===== src/rtl/muxn_pipe.sv =====
// -----------------------------------------------------------------------------
// muxn_pipe -- pipelined N:1 word multiplexer built as a binary 2:1-mux tree.
//
// The tree has SEL_W = $clog2(NUM_IN) levels. Level k (k = 0 at the leaves)
// uses select bit k, so the LSB of in_sel is consumed first. Each level is
// followed by a register stage holding the partial words, the select bits
// still to be used and a valid bit. The latency from accept to out_valid is
// exactly SEL_W cycles. Leaves beyond NUM_IN are constant zero, so any
// in_sel >= NUM_IN produces out_data = 0.
//
// Handshake: a word is accepted on a cycle with in_valid && in_ready, and a
// result is consumed on a cycle with out_valid && out_ready. Stage k loads
// when it is empty or when stage k+1 loads (the last stage loads when it is
// empty or its result is consumed), so bubbles collapse and the pipe streams
// one word per cycle while out_ready = 1. in_ready is the stage-0 load
// condition, combinational from out_ready, and forced low while rst = 1.
//
// Optional feature: define MUXN_PIPE_OOR_FLAG_EN to add port out_err, a
// per-transaction "select out of range" flag (in_sel >= NUM_IN) captured at
// acceptance and carried alongside the data. It reads 0 whenever
// out_valid = 0 and is constant 0 when NUM_IN is a power of two.
//
// Parameters:
//   WIDTH   bit width of each data word (>= 1)
//   NUM_IN  number of input words (>= 2)
//
// Ports:
//   clk        rising-edge clock
//   rst        synchronous active-high reset (clears valid bits only)
//   in_valid   input transaction present
//   in_ready   block accepts input this cycle
//   in_data    NUM_IN words, word i at bits [i*WIDTH +: WIDTH]
//   in_sel     index of the word to select
//   out_valid  out_data holds a result
//   out_ready  consumer accepts the result
//   out_data   selected word
//   out_err    select was out of range (only with MUXN_PIPE_OOR_FLAG_EN)
// -----------------------------------------------------------------------------
module muxn_pipe #(
    parameter  int WIDTH  = 8,
    parameter  int NUM_IN = 4,
    localparam int SEL_W  = $clog2(NUM_IN)
) (
    input  logic                    clk,
    input  logic                    rst,
    input  logic                    in_valid,
    output logic                    in_ready,
    input  logic [NUM_IN*WIDTH-1:0] in_data,
    input  logic [SEL_W-1:0]        in_sel,
    output logic                    out_valid,
    input  logic                    out_ready,
    output logic [WIDTH-1:0]        out_data
`ifdef MUXN_PIPE_OOR_FLAG_EN
    ,
    output logic                    out_err
`endif
);

    // Number of leaves of the full binary tree.
    localparam int PADDED = 1 << SEL_W;

    // Input words extended with constant-zero leaves up to PADDED words.
    logic [PADDED*WIDTH-1:0] w_in_pad;

    if (PADDED > NUM_IN) begin : g_pad
        assign w_in_pad = {{((PADDED - NUM_IN) * WIDTH){1'b0}}, in_data};
    end else begin : g_nopad
        assign w_in_pad = in_data;
    end

`ifdef MUXN_PIPE_OOR_FLAG_EN
    logic w_oor;

    // With a power-of-two NUM_IN every select value addresses a real word.
    if (PADDED == NUM_IN) begin : g_oor_const
        assign w_oor = 1'b0;
    end else begin : g_oor_cmp
        assign w_oor = (in_sel >= SEL_W'(NUM_IN));
    end
`endif

    for (genvar k = 0; k < SEL_W; k++) begin : g_stage
        localparam int N_IN  = PADDED >> k;     // words entering this level
        localparam int N_OUT = N_IN / 2;        // words leaving this level
        localparam int SR_W  = SEL_W - 1 - k;   // select bits still unused

        logic [N_IN*WIDTH-1:0]  w_words;
        logic                   w_s;
        logic                   w_up_valid;
        logic                   w_load;
        logic [N_OUT*WIDTH-1:0] w_mux;
        logic [N_OUT*WIDTH-1:0] r_words;
        logic                   r_valid;
`ifdef MUXN_PIPE_OOR_FLAG_EN
        logic                   w_up_err;
        logic                   r_err;
`endif

        // Upstream source: the module inputs for level 0, otherwise the
        // register stage of the previous level.
        if (k == 0) begin : g_src_in
            assign w_words    = w_in_pad;
            assign w_s        = in_sel[0];
            assign w_up_valid = in_valid;
`ifdef MUXN_PIPE_OOR_FLAG_EN
            assign w_up_err   = w_oor;
`endif
        end else begin : g_src_prev
            assign w_words    = g_stage[k-1].r_words;
            assign w_s        = g_stage[k-1].g_sel.r_sel[0];
            assign w_up_valid = g_stage[k-1].r_valid;
`ifdef MUXN_PIPE_OOR_FLAG_EN
            assign w_up_err   = g_stage[k-1].r_err;
`endif
        end

        // Bubble-collapsing load: a stage may take new contents when it is
        // empty or when its own contents move downstream this cycle.
        if (k == SEL_W - 1) begin : g_load_last
            assign w_load = ~r_valid | out_ready;
        end else begin : g_load_mid
            assign w_load = ~r_valid | g_stage[k+1].w_load;
        end

        // 2:1 muxes written as ((a ^ b) & s) ^ a: one AND per output bit.
        for (genvar j = 0; j < N_OUT; j++) begin : g_mux
            logic [WIDTH-1:0] w_a;
            logic [WIDTH-1:0] w_b;

            assign w_a = w_words[(2*j)*WIDTH +: WIDTH];
            assign w_b = w_words[(2*j+1)*WIDTH +: WIDTH];
            assign w_mux[j*WIDTH +: WIDTH] = ((w_a ^ w_b) & {WIDTH{w_s}}) ^ w_a;
        end

        always_ff @(posedge clk) begin
            if (rst) begin
                r_valid <= 1'b0;
            end else if (w_load) begin
                r_valid <= w_up_valid;
            end
        end

        // Payload registers are not reset; their content is qualified by
        // r_valid everywhere it is observed.
        always_ff @(posedge clk) begin
            if (w_load) begin
                r_words <= w_mux;
`ifdef MUXN_PIPE_OOR_FLAG_EN
                r_err   <= w_up_err;
`endif
            end
        end

        // Select bits for the levels below; the last stage needs none.
        if (SR_W > 0) begin : g_sel
            logic [SR_W-1:0] r_sel;
            logic [SR_W-1:0] w_sel_nxt;

            if (k == 0) begin : g_sel_in
                assign w_sel_nxt = in_sel[SEL_W-1:1];
            end else begin : g_sel_prev
                assign w_sel_nxt = g_stage[k-1].g_sel.r_sel[SR_W:1];
            end

            always_ff @(posedge clk) begin
                if (w_load) begin
                    r_sel <= w_sel_nxt;
                end
            end
        end
    end

    // Reset blocks acceptance outright so nothing enters a pipe being flushed.
    assign in_ready  = g_stage[0].w_load & ~rst;
    assign out_valid = g_stage[SEL_W-1].r_valid;
    assign out_data  = g_stage[SEL_W-1].r_words;
`ifdef MUXN_PIPE_OOR_FLAG_EN
    assign out_err   = g_stage[SEL_W-1].r_valid & g_stage[SEL_W-1].r_err;
`endif

endmodule


===== config.mk =====
export PLATFORM = ihp-sg13g2
export DESIGN_NAME = muxn_pipe
export DESIGN_NICKNAME = d
export VERILOG_FILES = /design/src/rtl/muxn_pipe.sv
export SDC_FILE = /design/constraint.sdc
export NUM_CORES = 1
export LEC_CHECK = 0
export BUFFER_PORTS_ARGS = -buffer_cell sg13g2_buf_2
export CORE_AREA = 24 24 99 109
export CTS_CLUSTER_SIZE = 6
export DETAILED_ROUTE_END_ITERATION = 10
export DIE_AREA = 0 0 123 133
export GPL_ROUTABILITY_DRIVEN = 1
export PLACE_DENSITY = 0.68
export SLEW_MARGIN = 20
export SYNTH_ARGS = -nofsm -noshare
export SYNTH_HDL_FRONTEND = slang
export SYNTH_SLANG_ARGS = --single-unit

===== constraint.sdc =====
create_clock -name clk -period 0.8 [get_ports clk]
set_input_delay 0.08 -clock clk [delete_from_list [all_inputs] [get_ports clk]]
set_output_delay 0.08 -clock clk [all_outputs]
set_load 0.005 [all_outputs]

===== ihp-sg13g2_excerpts/config.mk =====
# Some lines of ihp-sg13g2/config.mk
# The design's config.mk overrides what is set with ?=.
export DONT_USE_CELLS += \
sg13g2_lgcp_1 \
sg13g2_sighold \
sg13g2_slgcp_1 \
sg13g2_dfrbp_2
export CORE_MARGIN ?= 17.5
export PLACE_DENSITY ?= 0.65
export MIN_ROUTING_LAYER    ?= Metal2
export MAX_ROUTING_LAYER    ?= Metal5

===== ihp-sg13g2_excerpts/tech.lef =====
# Some lines of ihp-sg13g2/lef/sg13g2_tech.lef
LAYER Metal2
  TYPE ROUTING ;
  DIRECTION VERTICAL ;
  PITCH 0.48 ;
  WIDTH 0.20 ;
END Metal2
LAYER Metal3
  TYPE ROUTING ;
  DIRECTION HORIZONTAL ;
  PITCH 0.42 ;
  WIDTH 0.20 ;
END Metal3
LAYER Metal4
  TYPE ROUTING ;
  DIRECTION VERTICAL ;
  PITCH 0.48 ;
  WIDTH 0.20 ;
END Metal4
LAYER Metal5
  TYPE ROUTING ;
  DIRECTION HORIZONTAL ;
  PITCH 0.42 ;
  WIDTH 0.20 ;
END Metal5
# Some lines of ihp-sg13g2/lef/sg13g2_stdcell.lef
SITE CoreSite
  CLASS CORE ;
  SIZE 0.48 BY 3.78 ;
END CoreSite

===== ihp-sg13g2_excerpts/setRC.tcl =====
# Some lines of ihp-sg13g2/setRC.tcl
# kohm/um and pF/um, for estimates until the routed wires are extracted.
set_layer_rc -layer Metal2 -resistance 2.53519E-03 -capacitance 1.69121E-04
set_layer_rc -layer Metal3 -resistance 1.54329E-03 -capacitance 1.82832E-04
set_layer_rc -layer Metal4 -resistance 6.31424E-04 -capacitance 1.66454E-04
set_layer_rc -layer Metal5 -resistance 6.84051E-04 -capacitance 8.57431E-05
set_wire_rc -signal -resistance 2.07259E-03 -capacitance 1.73072E-04
set_wire_rc -clock -resistance 2.48603E-03 -capacitance 1.44812E-04

===== ihp-sg13g2_excerpts/cells.lib =====
/* Parts of the Liberty data used for synthesis and timing (excerpt, values as in the source).
   Cells: for some kinds of gate, the type with the most instances after synthesis. Some cells of
   the worst setup path after synthesis are included. Delay tables are given for some arcs of that
   path. Of an arc's conditions, only those that set its delay on the path are kept. Other cells,
   attributes and tables are omitted. */
/* ihp-sg13g2/lib/sg13g2_stdcell_typ_1p20V_25C.lib */
library (sg13g2_stdcell_typ_1p20V_25C) {
  delay_model : table_lookup;
  capacitive_load_unit (1,pf);
  leakage_power_unit : "1pW";
  time_unit : "1ns";
  voltage_unit : "1V";
  input_threshold_pct_fall : 50;
  input_threshold_pct_rise : 50;
  nom_temperature : 25;
  nom_voltage : 1.2;
  output_threshold_pct_fall : 50;
  output_threshold_pct_rise : 50;
  slew_lower_threshold_pct_fall : 20;
  slew_lower_threshold_pct_rise : 20;
  slew_upper_threshold_pct_fall : 80;
  slew_upper_threshold_pct_rise : 80;
  operating_conditions (sg13g2_stdcell_typ_1p20V_25C) {
    process : 1;
    temperature : 25;
    voltage : 1.2;
  }
  lu_table_template (TIMING_DELAY_7x7ds1) {
    variable_1 : input_net_transition;
    variable_2 : total_output_net_capacitance;
  }
  cell (sg13g2_a21oi_1) {
    area : 9.072;
    cell_leakage_power : 114.477;
    pin (Y) {
      direction : "output";
      function : "!((A1*A2)+B1)";
    }
    pin (A1) {
      direction : "input";
      capacitance : 0.00301392;
    }
    pin (A2) {
      direction : "input";
      capacitance : 0.00304949;
    }
    pin (B1) {
      direction : "input";
      capacitance : 0.00287829;
    }
  }
  cell (sg13g2_buf_8) {
    area : 23.5872;
    cell_leakage_power : 692.69;
    pin (X) {
      direction : "output";
      function : "A";
      timing () {
        related_pin : "A";
        timing_sense : positive_unate;
        timing_type : combinational;
        cell_fall (TIMING_DELAY_7x7ds1) {
          index_1 ("0.0186, 0.0966, 0.174, 0.3294, 0.6408, 1.263, 2.5074");
          index_2 ("0.001, 0.1872, 0.312, 0.5184, 0.864, 1.44, 2.4");
          values ( \
            "0.0630408, 0.128584, 0.164302, 0.222447, 0.319423, 0.480942, 0.749679", \
            "0.100198, 0.166951, 0.202729, 0.260967, 0.357986, 0.519298, 0.787991", \
            "0.124937, 0.193854, 0.229647, 0.287936, 0.384826, 0.546217, 0.814808", \
            "0.160674, 0.234479, 0.270332, 0.328381, 0.425315, 0.58644, 0.855168", \
            "0.209615, 0.292884, 0.329405, 0.386781, 0.483137, 0.643491, 0.912004", \
            "0.270826, 0.368124, 0.405768, 0.465241, 0.5607, 0.720198, 0.98756", \
            "0.347584, 0.465706, 0.509064, 0.569767, 0.666411, 0.82741, 1.09411" \
          );
        }
      }
    }
    pin (A) {
      direction : "input";
      capacitance : 0.00856578;
    }
  }
  cell (sg13g2_dfrbpq_1) {
    area : 48.9888;
    cell_leakage_power : 510.516;
    pin (Q) {
      direction : "output";
      function : "IQ";
      timing () {
        related_pin : "CLK";
        timing_sense : non_unate;
        timing_type : rising_edge;
        cell_rise (TIMING_DELAY_7x7ds1) {
          index_1 ("0.0186, 0.0966, 0.174, 0.3294, 0.6408, 1.263, 2.5074");
          index_2 ("0.001, 0.0234, 0.039, 0.0648, 0.108, 0.18, 0.3");
          values ( \
            "0.156312, 0.221556, 0.264872, 0.336742, 0.456284, 0.655461, 0.98727", \
            "0.193883, 0.259702, 0.303134, 0.374646, 0.494267, 0.693571, 1.02603", \
            "0.219552, 0.28525, 0.328671, 0.400172, 0.519756, 0.718981, 1.05283", \
            "0.258003, 0.323679, 0.367198, 0.438686, 0.558207, 0.75734, 1.0894", \
            "0.313349, 0.378983, 0.422406, 0.494019, 0.613563, 0.812697, 1.14462", \
            "0.389671, 0.455303, 0.498808, 0.570266, 0.689911, 0.889149, 1.22102", \
            "0.492522, 0.55849, 0.601935, 0.673454, 0.793027, 0.992345, 1.32417" \
          );
        }
      }
    }
    pin (CLK) {
      direction : "input";
      capacitance : 0.00276968;
    }
    pin (D) {
      direction : "input";
      capacitance : 0.00141962;
    }
    pin (RESET_B) {
      direction : "input";
      capacitance : 0.00508666;
    }
    ff (IQ,IQN) {
      clear : "RESET_B'";
      clocked_on : "CLK";
      next_state : "D";
    }
  }
  cell (sg13g2_mux2_1) {
    area : 18.144;
    cell_leakage_power : 246.339;
    pin (X) {
      direction : "output";
      function : "(!S*A0)+(S*A1)";
      timing () {
        related_pin : "S";
        timing_sense : negative_unate;
        timing_type : combinational;
        when : "(A0 * !A1)";
        cell_rise (TIMING_DELAY_7x7ds1) {
          index_1 ("0.0186, 0.0966, 0.174, 0.3294, 0.6408, 1.263, 2.5074");
          index_2 ("0.001, 0.0234, 0.039, 0.0648, 0.108, 0.18, 0.3");
          values ( \
            "0.115562, 0.184804, 0.228487, 0.300162, 0.420002, 0.619189, 0.950864", \
            "0.148863, 0.218209, 0.261906, 0.333675, 0.453421, 0.652689, 0.984593", \
            "0.169573, 0.238893, 0.282511, 0.354227, 0.473924, 0.673092, 1.00505", \
            "0.198968, 0.268352, 0.312032, 0.383808, 0.503451, 0.702602, 1.03451", \
            "0.239616, 0.309238, 0.352924, 0.424786, 0.544443, 0.743686, 1.07545", \
            "0.291374, 0.361519, 0.405289, 0.477068, 0.596893, 0.796155, 1.12786", \
            "0.354329, 0.426147, 0.46997, 0.541779, 0.661602, 0.861093, 1.19323" \
          );
        }
      }
    }
    pin (A0) {
      direction : "input";
      capacitance : 0.00278055;
    }
    pin (A1) {
      direction : "input";
      capacitance : 0.00288461;
    }
    pin (S) {
      direction : "input";
      capacitance : 0.00505031;
    }
  }
}

== Word-level counts from Yosys, hierarchy flattened ==
Index checks and enable logic that the tools add are counted.

* Bits in registers: 27
* Bits of input ports: 38
* Output and inout port bits: 10
* Word-level logic and storage cells: 20

* Bitwise operators: 15

{| class="wikitable"
|+ Operators with widths
! operator !! number
|-
| $xor A8 B8 Y8 || 6
|-
| $and A8 B8 Y8 || 3
|-
| $not A1 Y1 || 3
|-
| $or A1 B1 Y1 || 2
|-
| $and A1 B1 Y1 || 1
|}

== Longest topological paths before layout ==
* Depth after elaboration: 4
* Depth in mapped cells: 4
* Mapped depth without buffers: 2

== Worst setup path after synthesis ==
OpenSTA, ideal clock, no wires.

* Path type: flip-flop to flip-flop
* From: register g_stage[1].r_valid (netlist: out_valid)
* To: register g_stage[0].r_words[0]
* Library setup time: 118 ps
* Arrival: 600 ps
* Data required time: 682 ps
* Setup slack: 82 ps
* Cell stages (with the launch flop): 5
* Buffers on the path: 2
* Period minus slack after synthesis: 718 ps
* Cell sequence: dfrbpq_1 > nand3b_1 > buf_4 > buf_8 > mux2_1

* Word-level cells in the longest chain between the ends: 3

{| class="wikitable"
|+ Ends and longest elaborated chain
! what !! line !! RTL
|-
| start, declared || 93 || <nowiki>logic r_valid;</nowiki>
|-
| start signal, assigned || 139 || <nowiki>r_valid <= w_up_valid;</nowiki>
|-
| $not A1 Y1 || 120 || <nowiki>assign w_load = ~r_valid | out_ready;</nowiki>
|-
| $or A1 B1 Y1 || 120 ||
|-
| $or A1 B1 Y1 || 122 || <nowiki>assign w_load = ~r_valid | g_stage[k+1].w_load;</nowiki>
|-
| end signal, assigned || 147 || <nowiki>r_words <= w_mux;</nowiki>
|-
| end, declared || 92 || <nowiki>logic [N_OUT*WIDTH-1:0] r_words;</nowiki>
|}

Every way passes these cells.
A chain may end at the register's enable or synchronous reset.

== Worst setup path after layout ==
* From: register g_stage[1].r_valid (netlist: out_valid)
* To: register g_stage[0].r_words[6]

Same word-level chain as after synthesis.

== Cells and area after synthesis, for the excerpt's cell types ==
{| class="wikitable"
|+ Cells by type
! cell type !! number !! total area (um2)
|-
| mux2_1 || 49 || 889.1
|-
| dfrbpq_1 || 27 || 1322.7
|-
| buf_8 || 2 || 47.2
|-
| a21oi_1 || 2 || 18.1
|-
| types not in the excerpt (7) || 10 || 96.2
|-
| all cells || 90 || 2373.2
|}

== Cell delays on the worst setup path before layout ==
OpenSTA, ideal clock, no wires.

* Path type: flip-flop to flip-flop
* Clock arrival at the launching flip-flop: 0.0000 ns

{| class="wikitable"
|+ Arcs
! cell type !! timing arc !! edges !! input transition (ns) !! fanout !! load (pF) !! cell delay (ns) !! output arrival (ns)
|-
| dfrbpq_1 || CLK to Q || rise to rise || 0.0000 || 3 || 0.0112 || 0.1771 || 0.1771
|-
| nand3b_1 || B to Y || rise to fall || 0.0564 || 1 || 0.0036 || 0.0842 || 0.2613
|-
| buf_4 || A to X || fall to fall || 0.0606 || 10 || 0.0535 || 0.1193 || 0.3805
|-
| buf_8 || A to X || fall to fall || 0.0554 || 10 || 0.0453 || 0.0963 || 0.4768
|-
| mux2_1 || S to X || fall to rise || 0.0334 || 1 || 0.0014 || 0.1232 || 0.6000
|}

* Arrival: 0.6000 ns
* Data required time: 0.6822 ns
* Setup slack: 0.0823 ns

==> impl_metrics.ini <==
[finish]
regArea_sq_mm = 0.00132
multiInputGateArea_sq_um = 938
nets = 217
diodes = 0
fillerInstances = 334
final_core_util_pct = 54.1
area_growth_pct = 35.6
layout-drive-gt1-share_pct = 34.3

[power_and_ir_drop]
static-leakage-power_uw = 0.191
p_sw_share_pct = 15.1
switchingPower_uw = 425
p_clk_share_pct = 18.1
p_comb_share_pct = 12.0
sequentialPowerShare_pct = 70.0
pwr_density_cell_mw_per_mm2 = 877
peakVddDrop_v = 0.00387
power.internal_uw = 2400

[timing]
drv_fanout = 0
slew_headroom_pct = 94.8
maxSlewViolCount = 0
min_period_ps = 878
period_share_pct = 110
finalWorstSetupSlack_ps = -77.6
clock_skew_ps = 3.01
hold_viol = 0
timing.fmax_mhz = 1140
setup_violations = 17
rsz0062_at_grt = true
worstMarginPinSlew_ps = 131
hold_ws_ps = 59.0

[yosys]
yosysSeqAreaShare_pct = 55.7
ys_ff_latch = 27
syn_avg_cell_area_sq_um = 26.4
synthCells = 90
netlist_area_sq_mm = 0.00237
synthDistinctLibCells = 11
yosysWarnings = 1

[drt]
drtIter0Drc = 41
dr_wl_metal4_um = 47
drc_errors = 0
wl_per_cell_um = 26.8
wl_metal2_um = 2950
vias = 862
wl_um = 4770
first_pass_iters = 3
metal3WireLength_um = 1770
ant_nets = 0
viasPerCell = 4.84
top_layer = Metal4

[worst_hold_path]
worstHoldPathType = input port to flop

[critical_path]
arrival_ps = 960
startpoint_type = flop
endpoint_kind = flop
crit_fanout = 7
worstPathRequired_ps = 880
r2r_setup_slack_ps = -80
crit_type = flop to flop

[global_route]
grt_max_degree = 9
grt_antenna_before_repair = 0
grt_pass1_vias = 994
grt_overflow_total = 0
grt_pass1_wl_um = 6980
grt_usage_pct = 4.07

[die]
dieArea_sq_mm = 0.0164
std_cell_rows = 21
die_h_um = 133
core-area_sq_mm = 0.00594
tap_cells = 0
design.portCount = 48
die_w_um = 123
start_util_pct = 39.9

[clock_network]
clk_latency_ps = 190
cts_made_buffers = 5
root_buffer = buf_4
cts_tree = built
path_clk_slew_ps = 50
cts-htree-levels = 2
cts.sinks = 27
clk_path_buf_depth = 2

[placement]
gp_congestion = 0.507
io_buffers = 47
dp_hpwl_um = 3940

[flow_run]
drv_cap = 0

[run_status]
violations = negative setup slack
status = complete, but fails checks
-- metal layers --
layer,track usage [%],up-vias
Metal5,0,-
Metal2,11.4,362
Metal4,0,0
Metal1,-,494
Metal3,5.61,6
-- worst max-delay path, stage by stage, from the launching register on --
cell      delay, ps
dfrbpq_2        200
nand3b_1        140
buf_8           110
buf_1           100
buf_16           90
mux2_1          120
-- cell usage in the layout (no fill, tap or decap) --
| master | count |
|---|---|
| nand3b_1 | 1 |
| inv_1 | 3 |
| nor2b_1 | 1 |
| nand2b_1 | 1 |
| buf_1 | 6 |
| buf_16 | 1 |
| dfrbpq_1 | 26 |
| a21oi_1 | 2 |
| tiehi | 27 |
| mux2_1 | 49 |
| buf_8 | 4 |
| dfrbpq_2 | 1 |
| buf_4 | 8 |
| dlygate4sd3_1 | 1 |
| buf_2 | 47 |
-- per-stage QoR --
stage          cells  area, sq um  setup TNS, ps  total power [uW]  setup WS (ps)
6_report         178         3220           -719              2820          -77.6
5_1_grt          178         3220          -1990              2930           -142
4_1_cts          176         3140           -513              2830          -78.1
3_5_place_dp     166         3020          -34.6              2320          -8.29
3_3_place_gp     166         3020              0              2310           26.1
2_1_floorplan    116         2560              0              2170           82.3
-- power groups by stage --
stage	Sequential [uW]	Clock, uW	Combinational (uW)
after CTS	1980	525	333
after global routing	1980	572	372
after detailed placement	2000	0	327
final	1970	510	337
after floorplan	1980	0	189
after global placement	1990	0	321
-- path summary, 6_finish.rpt --
path                                          from                          endpoint  cells after the start
setup / recovery            out_valid$_SDFFE_PP0P_   g_stage[0].r_words[6]$_DFFE_PP_                      5
hold / removal                            in_valid   g_stage[0].r_valid$_SDFFE_PP0P_                      3
setup reg to reg            out_valid$_SDFFE_PP0P_   g_stage[0].r_words[6]$_DFFE_PP_                      5
hold reg to reg   g_stage[0].r_words[10]$_DFFE_PP_  g_stage[0].r_words[10]$_DFFE_PP_                      1
-- area by class of cell --
cell class	count	share of cell area, %
sequential	27	41.2
clock buffer	5	2.26
inverter	2	0.338
clock inverter	1	0.169
tie	27	6.09
timing repair buffer	62	20.8
multi-input combinational	54	29.2
-- sequential cells by signal, indices dropped and copies added (netlist names) --
name / count
g_stage.g_sel.r_sel: 1
g_stage.r_valid: 1
g_stage.r_words: 16
out_data: 8
out_valid: 1
-- repair_timing --
item | in CTS | in global routing
pin swaps | 1 | 0
gates resized for setup | 4 | 5
endpoints found under the hold margin | 0 | 1
hold buffers | 0 | 1
setup endpoints to repair | 9 | 21
setup buffers | 4 | 1
-- synthesized netlist by cell type, drive strengths merged --
master | n | area, sq um
mux2 | 49 | 889
tiehi | 1 | 7.26
nor2b | 1 | 9.07
buf | 6 | 94.3
nand2b | 1 | 9.07
a21oi | 2 | 18.1
nand3b | 1 | 12.7
inv | 2 | 10.9
dfrbpq | 27 | 1320
-- cell families (layout without fill, tap and decap cells) --
logic type | after synthesis | count (layout) | share of synthesized area [%]
multiplexers | 49 | 49 | 37.5
flip-flops | 27 | 27 | 55.7
buffers and inverters | 8 | 70 | 4.43
AND/OR/NAND/NOR | 3 | 3 | 1.30
AO/OA/AOI/OAI | 2 | 2 | 0.765
other | 1 | 27 | 0.306
Power figures use the tool's default switching activity.
